File: config.mk
export PLATFORM = ihp-sg13g2
export DESIGN_NAME = uart_frame_ctrl
export DESIGN_NICKNAME = d
export VERILOG_FILES = /design/src/rtl/uart_frame_pkg.sv /design/src/rtl/uart_frame_timeout.sv /design/src/rtl/uart_frame_ctrl.sv
export SDC_FILE = /design/constraint.sdc
export NUM_CORES = 1
export LEC_CHECK = 0
export BUFFER_PORTS_ARGS = -buffer_cell sg13g2_buf_2
export CORE_MARGIN = 25
export CORE_UTILIZATION = 30
export DETAILED_ROUTE_END_ITERATION = 10
export PLACE_DENSITY = 0.47
export SYNTH_ARGS = -nofsm -noshare
export SYNTH_HDL_FRONTEND = slang
export SYNTH_SLANG_ARGS = --single-unit
File: constraint.sdc
create_clock -name clk -period 2.02 [get_ports clk]
set_clock_uncertainty 0.2 [all_clocks]
set_input_delay 0.202 -clock clk [delete_from_list [all_inputs] [get_ports clk]]
set_output_delay 0.202 -clock clk [all_outputs]
set_load 0.02 [all_outputs]
File: src/rtl/uart_frame_pkg.sv
// Shared constants and state encoding for the UART frame controller.
// Latency: n/a (declarations only).
// Backpressure: n/a.
package uart_frame_pkg;

    localparam logic [7:0] HEADER     = 8'hAA;
    localparam logic [7:0] ACK        = 8'h55;
    localparam logic [7:0] NAK        = 8'hEE;
    localparam int         CMD_WR_BIT = 7;

    typedef enum logic [2:0] {
        ST_IDLE      = 3'd0,
        ST_CMD       = 3'd1,
        ST_DATA      = 3'd2,
        ST_EXEC      = 3'd3,
        ST_TX_STAT   = 3'd4,
        ST_WAIT_STAT = 3'd5,
        ST_TX_DATA   = 3'd6,
        ST_WAIT_DATA = 3'd7
    } frame_state_t;

endpackage

File: src/rtl/uart_frame_timeout.sv
// Inter-byte idle timer: counts enabled cycles, flags expiry on the last count.
// Latency: expire is combinational from the count, high in the cycle count == TIMEOUT_CYCLES-1.
// Backpressure: none; clr has priority over en and suppresses expire.
// Ports: clk, rst_ni (async active-low), clr (restart at 0), en (count this cycle),
//        expire (one-cycle flag while enabled at the terminal count).
module uart_frame_timeout #(
    parameter int TIMEOUT_CYCLES = 86800
) (
    input  logic clk,
    input  logic rst_ni,
    input  logic clr,
    input  logic en,
    output logic expire
);

    localparam int CW = (TIMEOUT_CYCLES > 2) ? $clog2(TIMEOUT_CYCLES) : 1;
    localparam logic [CW-1:0] LAST = CW'(TIMEOUT_CYCLES - 1);

    logic [CW-1:0] cnt_q;

    always_ff @(posedge clk or negedge rst_ni) begin
        if (!rst_ni) begin
            cnt_q <= '0;
        end else if (clr) begin
            cnt_q <= '0;
        end else if (en && cnt_q != LAST) begin
            cnt_q <= cnt_q + 1'b1;
        end
    end

    // A clear in the same cycle means a byte arrived; the byte wins over expiry.
    assign expire = en && !clr && (cnt_q == LAST);

endmodule

File: src/rtl/uart_frame_ctrl.sv
// Parses AA/cmd/data host frames, executes register read/write, sends status (+read data) over UART TX.
// Latency: data byte at t -> EXEC t+1 -> tx_start_o at t+2; read data tx_start_o the cycle after tx_done_i.
// Backpressure: none upstream; RX bytes arriving while a frame executes or responds are dropped and counted.
// Ports: clk, rst_ni; rx_valid_i/rx_data_i from the receiver; tx_start_o/tx_data_o/tx_done_i to the
//        transmitter; regs_o register bank (reg k at [8k+7:8k]); frame_active_o; err_cnt_o saturating errors.
module uart_frame_ctrl
    import uart_frame_pkg::*;
#(
    parameter int NUM_REGS       = 4,
    parameter int TIMEOUT_CYCLES = 86800
) (
    input  logic                  clk,
    input  logic                  rst_ni,
    input  logic                  rx_valid_i,
    input  logic [7:0]            rx_data_i,
    output logic                  tx_start_o,
    output logic [7:0]            tx_data_o,
    input  logic                  tx_done_i,
    output logic [NUM_REGS*8-1:0] regs_o,
    output logic                  frame_active_o,
    output logic [7:0]            err_cnt_o
);

    localparam int AW = (NUM_REGS > 1) ? $clog2(NUM_REGS) : 1;

    frame_state_t state_q, state_d;

    logic [7:0] regs_q [NUM_REGS];
    logic [7:0] cmd_q;
    logic [7:0] data_q;
    logic [7:0] tx_data_q;
    logic [7:0] rd_q;
    logic       rd_ok_q;
    logic [7:0] err_q;

    logic       in_hdr_wait;
    logic       expire;
    logic       addr_ok;
    logic       is_write;
    logic       rx_drop;
    logic       err_inc;

    // Timer only runs while waiting for cmd/data bytes; any other state holds it at zero,
    // so entering CMD always starts from a fresh count.
    assign in_hdr_wait = (state_q == ST_CMD) || (state_q == ST_DATA);

    uart_frame_timeout #(
        .TIMEOUT_CYCLES (TIMEOUT_CYCLES)
    ) u_timeout (
        .clk    (clk),
        .rst_ni (rst_ni),
        .clr    (rx_valid_i || !in_hdr_wait),
        .en     (in_hdr_wait),
        .expire (expire)
    );

    assign addr_ok  = ({1'b0, cmd_q[6:0]} < 8'(NUM_REGS));
    assign is_write = cmd_q[CMD_WR_BIT];

    // Bytes cannot be accepted once the frame is complete until the response is fully sent.
    assign rx_drop = rx_valid_i && !(state_q == ST_IDLE || in_hdr_wait);
    assign err_inc = rx_drop || (expire && !rx_valid_i) ||
                     ((state_q == ST_EXEC) && !addr_ok);

    always_comb begin
        state_d        = state_q;
        tx_start_o     = 1'b0;
        frame_active_o = (state_q != ST_IDLE);
        unique case (state_q)
            ST_IDLE: begin
                if (rx_valid_i && rx_data_i == HEADER) state_d = ST_CMD;
            end
            ST_CMD: begin
                if (rx_valid_i)  state_d = ST_DATA;
                else if (expire) state_d = ST_IDLE;
            end
            ST_DATA: begin
                if (rx_valid_i)  state_d = ST_EXEC;
                else if (expire) state_d = ST_IDLE;
            end
            ST_EXEC: begin
                state_d = ST_TX_STAT;
            end
            ST_TX_STAT: begin
                tx_start_o = 1'b1;
                state_d    = ST_WAIT_STAT;
            end
            ST_WAIT_STAT: begin
                if (tx_done_i) state_d = rd_ok_q ? ST_TX_DATA : ST_IDLE;
            end
            ST_TX_DATA: begin
                tx_start_o = 1'b1;
                state_d    = ST_WAIT_DATA;
            end
            ST_WAIT_DATA: begin
                if (tx_done_i) state_d = ST_IDLE;
            end
            default: state_d = ST_IDLE;
        endcase
    end

    always_ff @(posedge clk or negedge rst_ni) begin
        if (!rst_ni) begin
            state_q <= ST_IDLE;
        end else begin
            state_q <= state_d;
        end
    end

    always_ff @(posedge clk or negedge rst_ni) begin
        if (!rst_ni) begin
            for (int k = 0; k < NUM_REGS; k++) regs_q[k] <= '0;
            cmd_q     <= '0;
            data_q    <= '0;
            tx_data_q <= '0;
            rd_q      <= '0;
            rd_ok_q   <= 1'b0;
        end else begin
            if (state_q == ST_CMD && rx_valid_i)  cmd_q  <= rx_data_i;
            if (state_q == ST_DATA && rx_valid_i) data_q <= rx_data_i;

            if (state_q == ST_EXEC) begin
                // tx_data_q is loaded here so the status byte is already stable when TX_STAT pulses.
                tx_data_q <= addr_ok ? ACK : NAK;
                rd_ok_q   <= addr_ok && !is_write;
                if (addr_ok) begin
                    if (is_write) regs_q[cmd_q[AW-1:0]] <= data_q;
                    else          rd_q                  <= regs_q[cmd_q[AW-1:0]];
                end
            end

            if (state_q == ST_WAIT_STAT && tx_done_i && rd_ok_q) tx_data_q <= rd_q;
        end
    end

    always_ff @(posedge clk or negedge rst_ni) begin
        if (!rst_ni) begin
            err_q <= '0;
        end else if (err_inc && err_q != 8'hFF) begin
            err_q <= err_q + 8'd1;
        end
    end

    for (genvar k = 0; k < NUM_REGS; k++) begin : g_regs_out
        assign regs_o[8*k +: 8] = regs_q[k];
    end

    assign tx_data_o = tx_data_q;
    assign err_cnt_o = err_q;

endmodule

==> results.txt, run 1 <==
Status = finished with violations
Failing checks = max-fanout violations
# port buffers = 61
Die ar. = 44320 sq um
Synth unique cells = 33
Mean post-synth cell area = 22.21 sq um
Core footprint = 25380 sq um
Final Cycle Share = 81.06%
DRC Markers = 0
DRT Metal2 WL = 7874 microns
Vias post-DR = 2873
Initial antenna violation count = 0
Post-CTS Setup Bufs = 0
Rel. slew slack = 84.01%
Setup TNS = 0 ns
N_taps = 0
Lkg Pwr = 1066 nW
CP endpoint kind = flop
DP Wirelength = 11300 microns
Later-pin clock latency in the skew report = 0.30 ns
P&R area growth vs syn = 19.98%
Ant diodes = 0
Reg2Reg Launch Point = state_q[2]
Sequential area share after synthesis = 58.94%
CP required = 1.99 ns
Mapped cell area = 7729 sq um
Crit-path cells = nor2b_2, and2_2, nand3_1, nor3_2, buf_1, mux2_1
Highest Signal Layer = Metal4
All-Layer GR Usage = 4.556%
Final cell count without fillers = 453
Rows = 42
Design Power = 5.966 mW
Max Cap Viol = 0
R2R depth = 6
Synthesized flop and latch total = 93
Layout fillers = 1573
Comb pwr share = 17.1%
Initial DRT Pass Iterations = 4
WL Metal4 = 139 microns
Sw Share = 21.18%
Vias in the first global route = 3118
Mapped Cells = 348
Max Fclk = 0.6107 GHz
Routed wire length = 14870 microns
CP startpoint kind = flop
Slowest CP cell = buf_1
Nets = 464
Ys Warns = 1
Total clock buffers created by CTS = 17
Clk root buf = buf_8
Metal3 WL = 6852 microns
Crit. Startpoint = state_q[2]
Htree depth = 4
Synth area leaders = dfrbpq_1 (59%), mux2_1 (14%), mux4_1 (3.9%), nand2_1 (2.9%), a21oi_1 (2.3%)
# IOs = 62
CP Max Fanout = 8
# setup viols final = 0
Placer Congestion = 0.4904
R2R Setup Slk = 0.38 ns
Internal power = 4.702 mW
Synth area leader = dfrbpq_1
First-pass GRT wire length = 22330 microns
Vias/cell = 6.342
Placed Instances = 423
Worst Hold Slack = 0.08334 ns
Maximum vdd drop = 6.915 mV
Min Tclk post-route = 1.637 ns
Top cell type's share of synthesized area = 58.94%
CTS Hold Bufs = 10
PD cells = 643.4 nW/um^2
Max-fanout violation count = 1
CTS Buffer Depth = 2
Measured slew at the worst slew-check pin = 0.4010 ns
Synth Flop Type = dfrbpq_1
Final hold vios = 0
Reg clk slew, reported paths = 0.03 ns
Sink Count = 93
Routed len/inst = 32.82 microns
CTS tree = built
RSZ-0062 raised after global routing = false
Switch Pwr = 1.263 mW
Sequential share of power = 53.6%
Data arrival, critical path = 1.61 ns
CTS resizes = 0
DRT iter0 DRCs = 97
Pin count of the biggest net entering global routing = 17
Die H = 210.5 microns
Chip Width = 210.5 microns
Clk pwr share = 29.3%
Post-route ant nets = 0
Setup CP Type = reg2reg
Initial core utilization = 30.46%
GRT overflow = 0
Share of layout cells above drive strength 1 = 19.65%
Reg2reg end = regs_o[23]
Worst Setup EP = regs_o[23]
Syn_nets = 360
Worst hold path class = reg2reg
Max-slew violation count = 0
Worst path max stage delay = 0.24 ns
power groups by stage:
stage / registers (mW) / logic, mW / clock network (mW)
after floorplan: 3.22 / 0.694 / 0
after global placement: 3.23 / 1.03 / 0
after detailed placement: 3.23 / 1.03 / 0
after CTS: 3.21 / 1.05 / 1.79
after global routing: 3.25 / 1.13 / 1.85
final: 3.20 / 1.02 / 1.75
state kept, by name, indices dropped and copies added, names as in the netlist:
register         cells
rd_ok_q              1
data_q               8
regs_o              32
cmd_q                8
state_q              3
u_timeout.cnt_q     17
err_cnt_o            8
tx_data_o            8
rd_q                 8
cell usage in the layout (no fill, tap or decap), types with 7 or more instances in the layout:
cell and instances:
dfrbpq_1 93, buf_2 63, mux2_1 60, nand2_1 31
buf_1 30, a21oi_1 20, o21ai_1 18, buf_16 16
nor2_1 13, inv_1 12, dlygate4sd3_1 10, xor2_1 9
nand3_1 9, mux4_1 8, nand2b_1 7
through the flow:
step | area [sq um] | setup WS [ns] | utilization (%)
6_report | 9273 | 0.3826 | 36.54
5_1_grt | 9273 | 0.2244 | 36.54
4_1_cts | 9273 | 0.3216 | 36.54
3_5_place_dp | 8344 | 0.3397 | 32.88
3_3_place_gp | 8344 | 0.3806 | 32.88
2_1_floorplan | 7729 | 0.4907 | -
synthesized netlist by cell type (4+ instances only):
cell type,number
nor2b_1,5
nand3_1,9
mux2_1,60
nand4_1,4
xor2_1,9
nor2_1,13
and2_1,6
nand2_1,31
mux4_1,8
nor3_1,5
dfrbpq_1,93
a21oi_1,20
nand2b_1,7
buf_1,13
o21ai_1,18
a21o_1,6
inv_1,9
critical path, delay by kind of cell, from the launching register on:
family,cells,cell delay (ns)
AND/OR/NAND/NOR,4,0.63
buffers and inverters,1,0.24
flip-flops,1,0.23
multiplexers,1,0.21
layer usage:
metal | global-route usage (%) | up-vias
Metal2 | 10.77 | 1324
Metal5 | 0 | -
Metal3 | 7.694 | 28
Metal1 | - | 1521
Metal4 | 0.06874 | 0
cell families after synthesis:
logic type	after synthesis	synth area share (%)
AOI/OAI and AO/OA	45	5.634
muxes	68	18.03
buffers and inverters	27	2.887
and+or+nand+nor	103	12.25
DFF	93	58.94
xor gates and xnor gates	12	2.254
layout make-up:
cell class	instances	area, sq um	share of cell area (%)
clock buffer	17	749.3	8.081
clock inverter	3	16.33	0.1761
inverter	9	48.99	0.5283
multi-input combinational	228	2950	31.81
sequential	93	4556	49.13
timing repair buffer	103	952.6	10.27
worst min-delay path by stage:
stage                     startpoint           end  cells after the start
after CTS                     rst_ni    state_q[2]                      2
after floorplan              rd_q[1]  tx_data_o[1]                      2
final                        rd_q[4]  tx_data_o[4]                      2
after global placement       rd_q[5]  tx_data_o[5]                      2
after global routing          rst_ni    state_q[2]                      2
after detailed placement     rd_q[4]  tx_data_o[4]                      2
(Power assumes the default switching activity.)
==> inputs of run 2 (changes only) <==
==> constraint.sdc (replaced) <==
create_clock -name clk -period 1.7 [get_ports clk]
set_clock_uncertainty 0.2 [all_clocks]
set_input_delay 0.17 -clock clk [delete_from_list [all_inputs] [get_ports clk]]
set_output_delay 0.17 -clock clk [all_outputs]
set_load 0.02 [all_outputs]
==> run 2 against run 1 <==
  * The run still ends with max-fanout violations unresolved
  * Largest cell class unchanged
  * Die area unchanged
  * Critical path depth unchanged
  * Hold slack worse by 0.037 ns
  * Via count shrank 1.5%
  * Clock power grew 19%
  * Critical endpoint is now regs_o[17]
==> results.txt, run 2 (synthesis results as in run 1) <==
Ant diodes = 0
Sequential share of power = 53.5%
Share of layout cells above drive strength 1 = 20.70%
Pin count of the biggest net entering global routing = 17
CTS tree = built
Commonest non-fill, non-tap cell in the layout = dfrbpq_1
Maximum vdd drop = 11.42 mV
Worst hold path class = in2async
# setup viols final = 0
PD cells = 765.3 nW/um^2
Vias in the first global route = 3069
Chip Width = 210.5 microns
Vias post-DR = 2831
Most frequent cells in the layout = dfrbpq_1 (93), buf_2 (67), mux2_1 (60)
Slowest CP cell = nand3_1
Core footprint = 25380 sq um
# IOs = 62
WL Metal4 = 77 microns
DRT Metal2 WL = 8125 microns
Switch Pwr = 1.523 mW
Setup CP Type = reg2reg
Max-fanout violation count = 1
CP Max Fanout = 8
Comb pwr share = 17.2%
Lkg Pwr = 1065 nW
# port buffers = 61
DP Worst Slack = 0.04660 ns
Sink Count = 93
Setup TNS = 0 ns
Die ar. = 44320 sq um
N_taps = 0
Reg clk slew, reported paths = 0.03 ns
CP endpoint kind = flop
Total clock buffers created by CTS = 17
Min Tclk post-route = 1.593 ns
DRT iter0 DRCs = 97
GRT overflow = 0
Final setup margin = 0.1074 ns
Largest register FFs = 32
Max Cap Viol = 0
Reg2Reg Launch Point = state_q[1]
Clk pwr share = 29.3%
Crit. Startpoint = state_q[1]
Crit-path cells = nor2b_2, and2_2, nand3_1, nor3_2, buf_2, mux2_1
CTS resizes = 0
Initial antenna violation count = 0
DRC Markers = 0
Placer Congestion = 0.4911
Worst path max stage delay = 0.23 ns
Initial DRT Pass Iterations = 4
Initial core utilization = 30.46%
CTS Buffer Depth = 2
Clk root buf = buf_8
Rel. slew slack = 84.35%
Sw Share = 21.41%
Post-route ant nets = 0
First-pass GRT wire length = 22460 microns
Nets = 465
Max-slew violation count = 0
Die H = 210.5 microns
Final hold vios = 0
Measured slew at the worst slew-check pin = 0.3923 ns
Rows = 42
Final Cycle Share = 93.68%
Routed len/inst = 32.70 microns
CP startpoint kind = flop
Later-pin clock latency in the skew report = 0.30 ns
Routed wire length = 14850 microns
Vias/cell = 6.236
Failing checks = max-fanout violations
All-Layer GR Usage = 4.590%
Internal power = 5.590 mW
Status = finished with violations
CP required = 1.68 ns
Data arrival, critical path = 1.57 ns
Metal3 WL = 6643 microns
RSZ-0062 raised after global routing = false
Max Fclk = 0.6279 GHz
Htree depth = 4
DP Wirelength = 11380 microns
P&R area growth vs syn = 20.26%
-- run 2: cell types whose count changed in the layout (fill, tap and decap cells not counted) --
cell,change
buf_2,+4
buf_1,-4
buf_4,+1
-- run 2: stage by stage --
| stage | cells | hold slack, ns | utilization (%) | cell area (sq um) | total power, mW |
|---|---|---|---|---|---|
| floorplan | 348 | 0.06215 | - | 7729 | 4.645 |
| global placement | 423 | 0.07937 | 32.91 | 8352 | 5.062 |
| detailed placement | 423 | 0.08328 | 32.91 | 8352 | 5.068 |
| CTS | 453 | 0.06027 | 36.57 | 9281 | 7.184 |
| global route | 454 | 0.05499 | 36.63 | 9295 | 7.394 |
| finish | 454 | 0.04676 | 36.63 | 9295 | 7.114 |
-- run 2: critical path, delay by kind of cell (launching register included) --
kind | cells | cell delay (ns)
flip-flops | 1 | 0.21
multiplexers | 1 | 0.20
buffers and inverters | 1 | 0.18
AND/OR/NAND/NOR | 4 | 0.70
-- run 2: power by group through the flow --
stage	Clock, mW	Combinational [mW]	Sequential, mW
2_1_floorplan	0	0.824	3.82
3_3_place_gp	0	1.22	3.84
3_5_place_dp	0	1.23	3.84
4_1_cts	2.12	1.25	3.82
5_1_grt	2.20	1.33	3.86
6_report	2.08	1.22	3.81
-- run 2: final cells by class --
cell class | instances | area, sq um
fillers | 1564 | 16080
flip-flops and latches | 93 | 4556
multi-input cells | 228 | 2950
repair buffers | 104 | 974.3
clock buffers | 17 | 749.3
inverters | 9 | 48.99
clock inverters | 3 | 16.33
-- run 2: path summary, 6_finish.rpt --
check | end | slack [ns] | cells past startpoint
max in group asynchronous | regs_o[13] | 0.84 | 3
setup / recovery | regs_o[17] | 0.11 | 6
setup reg to reg | regs_o[17] | 0.11 | 6
hold / removal | data_q[6] | 0.05 | 2
hold reg to reg | tx_data_o[6] | 0.09 | 2
min in group clk | tx_data_o[6] | 0.09 | 2
-- run 2: repair_timing --
action,CTS,global route
endpoints found under the setup margin,0,2
hold buffers,10,0
hold endpoints to repair,21,0
setup buffers,0,1
-- run 2: layer usage --
layer | global-route usage (%) | part of all wire, %
Metal4 | 0 | 0.52
Metal5 | 0 | 0
Metal2 | 11.37 | 55
Metal3 | 7.401 | 45
==> inputs of run 3 (changes only) <==
--- a/config.mk
+++ b/config.mk
@@ -6,7 +6,6 @@
 export NUM_CORES = 1
 export LEC_CHECK = 0
 export BUFFER_PORTS_ARGS = -buffer_cell sg13g2_buf_2
-export CORE_MARGIN = 25
 export CORE_UTILIZATION = 30
 export DETAILED_ROUTE_END_ITERATION = 10
 export PLACE_DENSITY = 0.47
==> run 3 against run 2 <==
  * The flow still finishes with violations (max-fanout violations)
  * Register-to-register slack gained 0.03 ns
  * Sequential share of layout area is essentially flat
  * Die area shrank 14%
  * Count of clock-buffer cells in the layout is the same
==> results.txt, run 3 (synthesis results as in run 1) <==
P&R area growth vs syn = 20.16%
Sequential cell area = 4556 sq um
Commonest non-fill, non-tap cell in the layout = dfrbpq_1
All-Layer GR Usage = 5.083%
Comb pwr share = 16.6%
Reg2Reg Launch Point = state_q[1]
Total clock buffers created by CTS = 17
Vias post-DR = 2832
Placer Congestion = 0.5105
Share of layout cells above drive strength 1 = 20.75%
Status = finished with violations
CTS resizes = 0
Crit-path cells = nor2b_2, and2_2, and3_2, and3_1, mux2_1
WP depth = 5
Rows = 42
Die H = 195.5 microns
CP Max Fanout = 8
Crit. Startpoint = state_q[1]
Die ar. = 38230 sq um
CP endpoint kind = flop
GRT overflow = 0
R2R depth = 5
Post-route ant nets = 0
DP Wirelength = 10790 microns
# setup viols final = 0
Nets = 464
DRC Markers = 0
DRT iter0 DRCs = 91
Min Tclk post-route = 1.558 ns
Chip Width = 195.5 microns
Final cell count without fillers = 453
Core footprint = 25380 sq um
Switch Pwr = 1.505 mW
Metal3 WL = 6544 microns
Vias in the first global route = 3046
Reg2reg end = regs_o[10]
Htree depth = 4
Later-pin clock latency in the skew report = 0.29 ns
Pin count of the biggest net entering global routing = 17
CTS Buffer Depth = 2
Max Fclk = 0.6417 GHz
R2R Setup Slk = 0.14 ns
Max Cap Viol = 0
Sequential share of power = 54.1%
DP Worst Slack = 0.1035 ns
Max-slew violation count = 0
Initial DRT Pass Iterations = 4
Setup CP Type = reg2reg
Routed wire length = 14240 microns
DRT Metal2 WL = 7629 microns
Post-CTS Setup Bufs = 0
# IOs = 62
Largest register FFs = 32
Measured slew at the worst slew-check pin = 0.3713 ns
Final hold vios = 0
CTS tree = built
Sink Count = 93
CP startpoint kind = flop
Worst Setup EP = regs_o[10]
Sw Share = 21.21%
Slowest CP cell = and3_1
N_taps = 0
WL Metal4 = 61 microns
Worst Hold Slack = 0.03057 ns
First-pass GRT wire length = 21750 microns
PD cells = 764.0 nW/um^2
Most frequent cells in the layout = dfrbpq_1 (93), buf_2 (67), mux2_1 (60)
Vias/cell = 6.252
Worst Path Buf+Inv = 0
Failing checks = max-fanout violations
Internal power = 5.590 mW
Clk pwr share = 29.3%
Max-fanout violation count = 1
Routed len/inst = 31.42 microns
Reg clk slew, reported paths = 0.03 ns
Worst path max stage delay = 0.31 ns
Largest delay contributor family on the critical path = simple AND/OR/NAND/NOR gates
Clk root buf = buf_8
Data arrival, critical path = 1.53 ns
# port buffers = 61
Initial core utilization = 30.46%
Lkg Pwr = 1065 nW
Setup TNS = 0 ns
Placed Instances = 423
Worst hold path class = in2async
RSZ-0062 raised after global routing = false
Layout fillers = 1577
Multi-input gate area = 2950 sq um
Final Cycle Share = 91.67%
Initial antenna violation count = 0
CP required = 1.67 ns
Ant diodes = 0
Rel. slew slack = 85.19%
Final setup margin = 0.1416 ns
Fin util = 36.60%
Maximum vdd drop = 6.677 mV
## run 3: cell count changes in the layout (fill, tap and decap cells not counted), sizes merged
cell / previous run / this run
buf: 111 / 110
## run 3: metrics by stage
| stage | instance area (sq um) | power (mW) |
|---|---|---|
| finish | 9288 | 7.096 |
| global placement | 8359 | 5.065 |
| CTS | 9288 | 7.179 |
| floorplan | 7729 | 4.645 |
| global route | 9288 | 7.386 |
| detailed placement | 8359 | 5.058 |
## run 3: power groups by stage
stage | registers [mW] | clock network (mW) | logic [mW]
floorplan | 3.82 | 0 | 0.824
global placement | 3.88 | 0 | 1.19
detailed placement | 3.88 | 0 | 1.18
CTS | 3.85 | 2.13 | 1.20
global route | 3.90 | 2.20 | 1.28
finish | 3.84 | 2.08 | 1.18
## run 3: how the worst min path moves through the flow
stage | start | to | cells past startpoint
floorplan | rd_q[1] | tx_data_o[1] | 2
global placement | rd_q[4] | tx_data_o[4] | 2
detailed placement | rd_q[4] | tx_data_o[4] | 2
CTS | rst_ni | data_q[6] | 2
global route | rst_ni | data_q[6] | 2
finish | rst_ni | data_q[6] | 2
## run 3: area by class of cell
cell class | count | share of cell area [%]
clock inverter | 3 | 0.1758
multi-input combinational | 228 | 31.76
timing repair buffer | 103 | 10.41
clock buffer | 17 | 8.068
inverter | 9 | 0.5274
sequential | 93 | 49.05
## run 3: metal layers
metal   track usage (%)  share of wire [%]
Metal2            12.40                 54
Metal3            8.359                 46
Metal4                0               0.43
Metal5                0                  0
## run 3: worst reg2reg max path: stages (launching register included)
cell and delay, ns:
dfrbpq_1 0.20, nor2b_2 0.14, and2_2 0.18, and3_2 0.19, and3_1 0.31, mux2_1 0.22
## run 3: repair_timing
item                                    4_1_cts  5_1_grt
hold endpoints to repair                     21        0
endpoints found under the setup margin        0        1
hold buffers                                 10        0
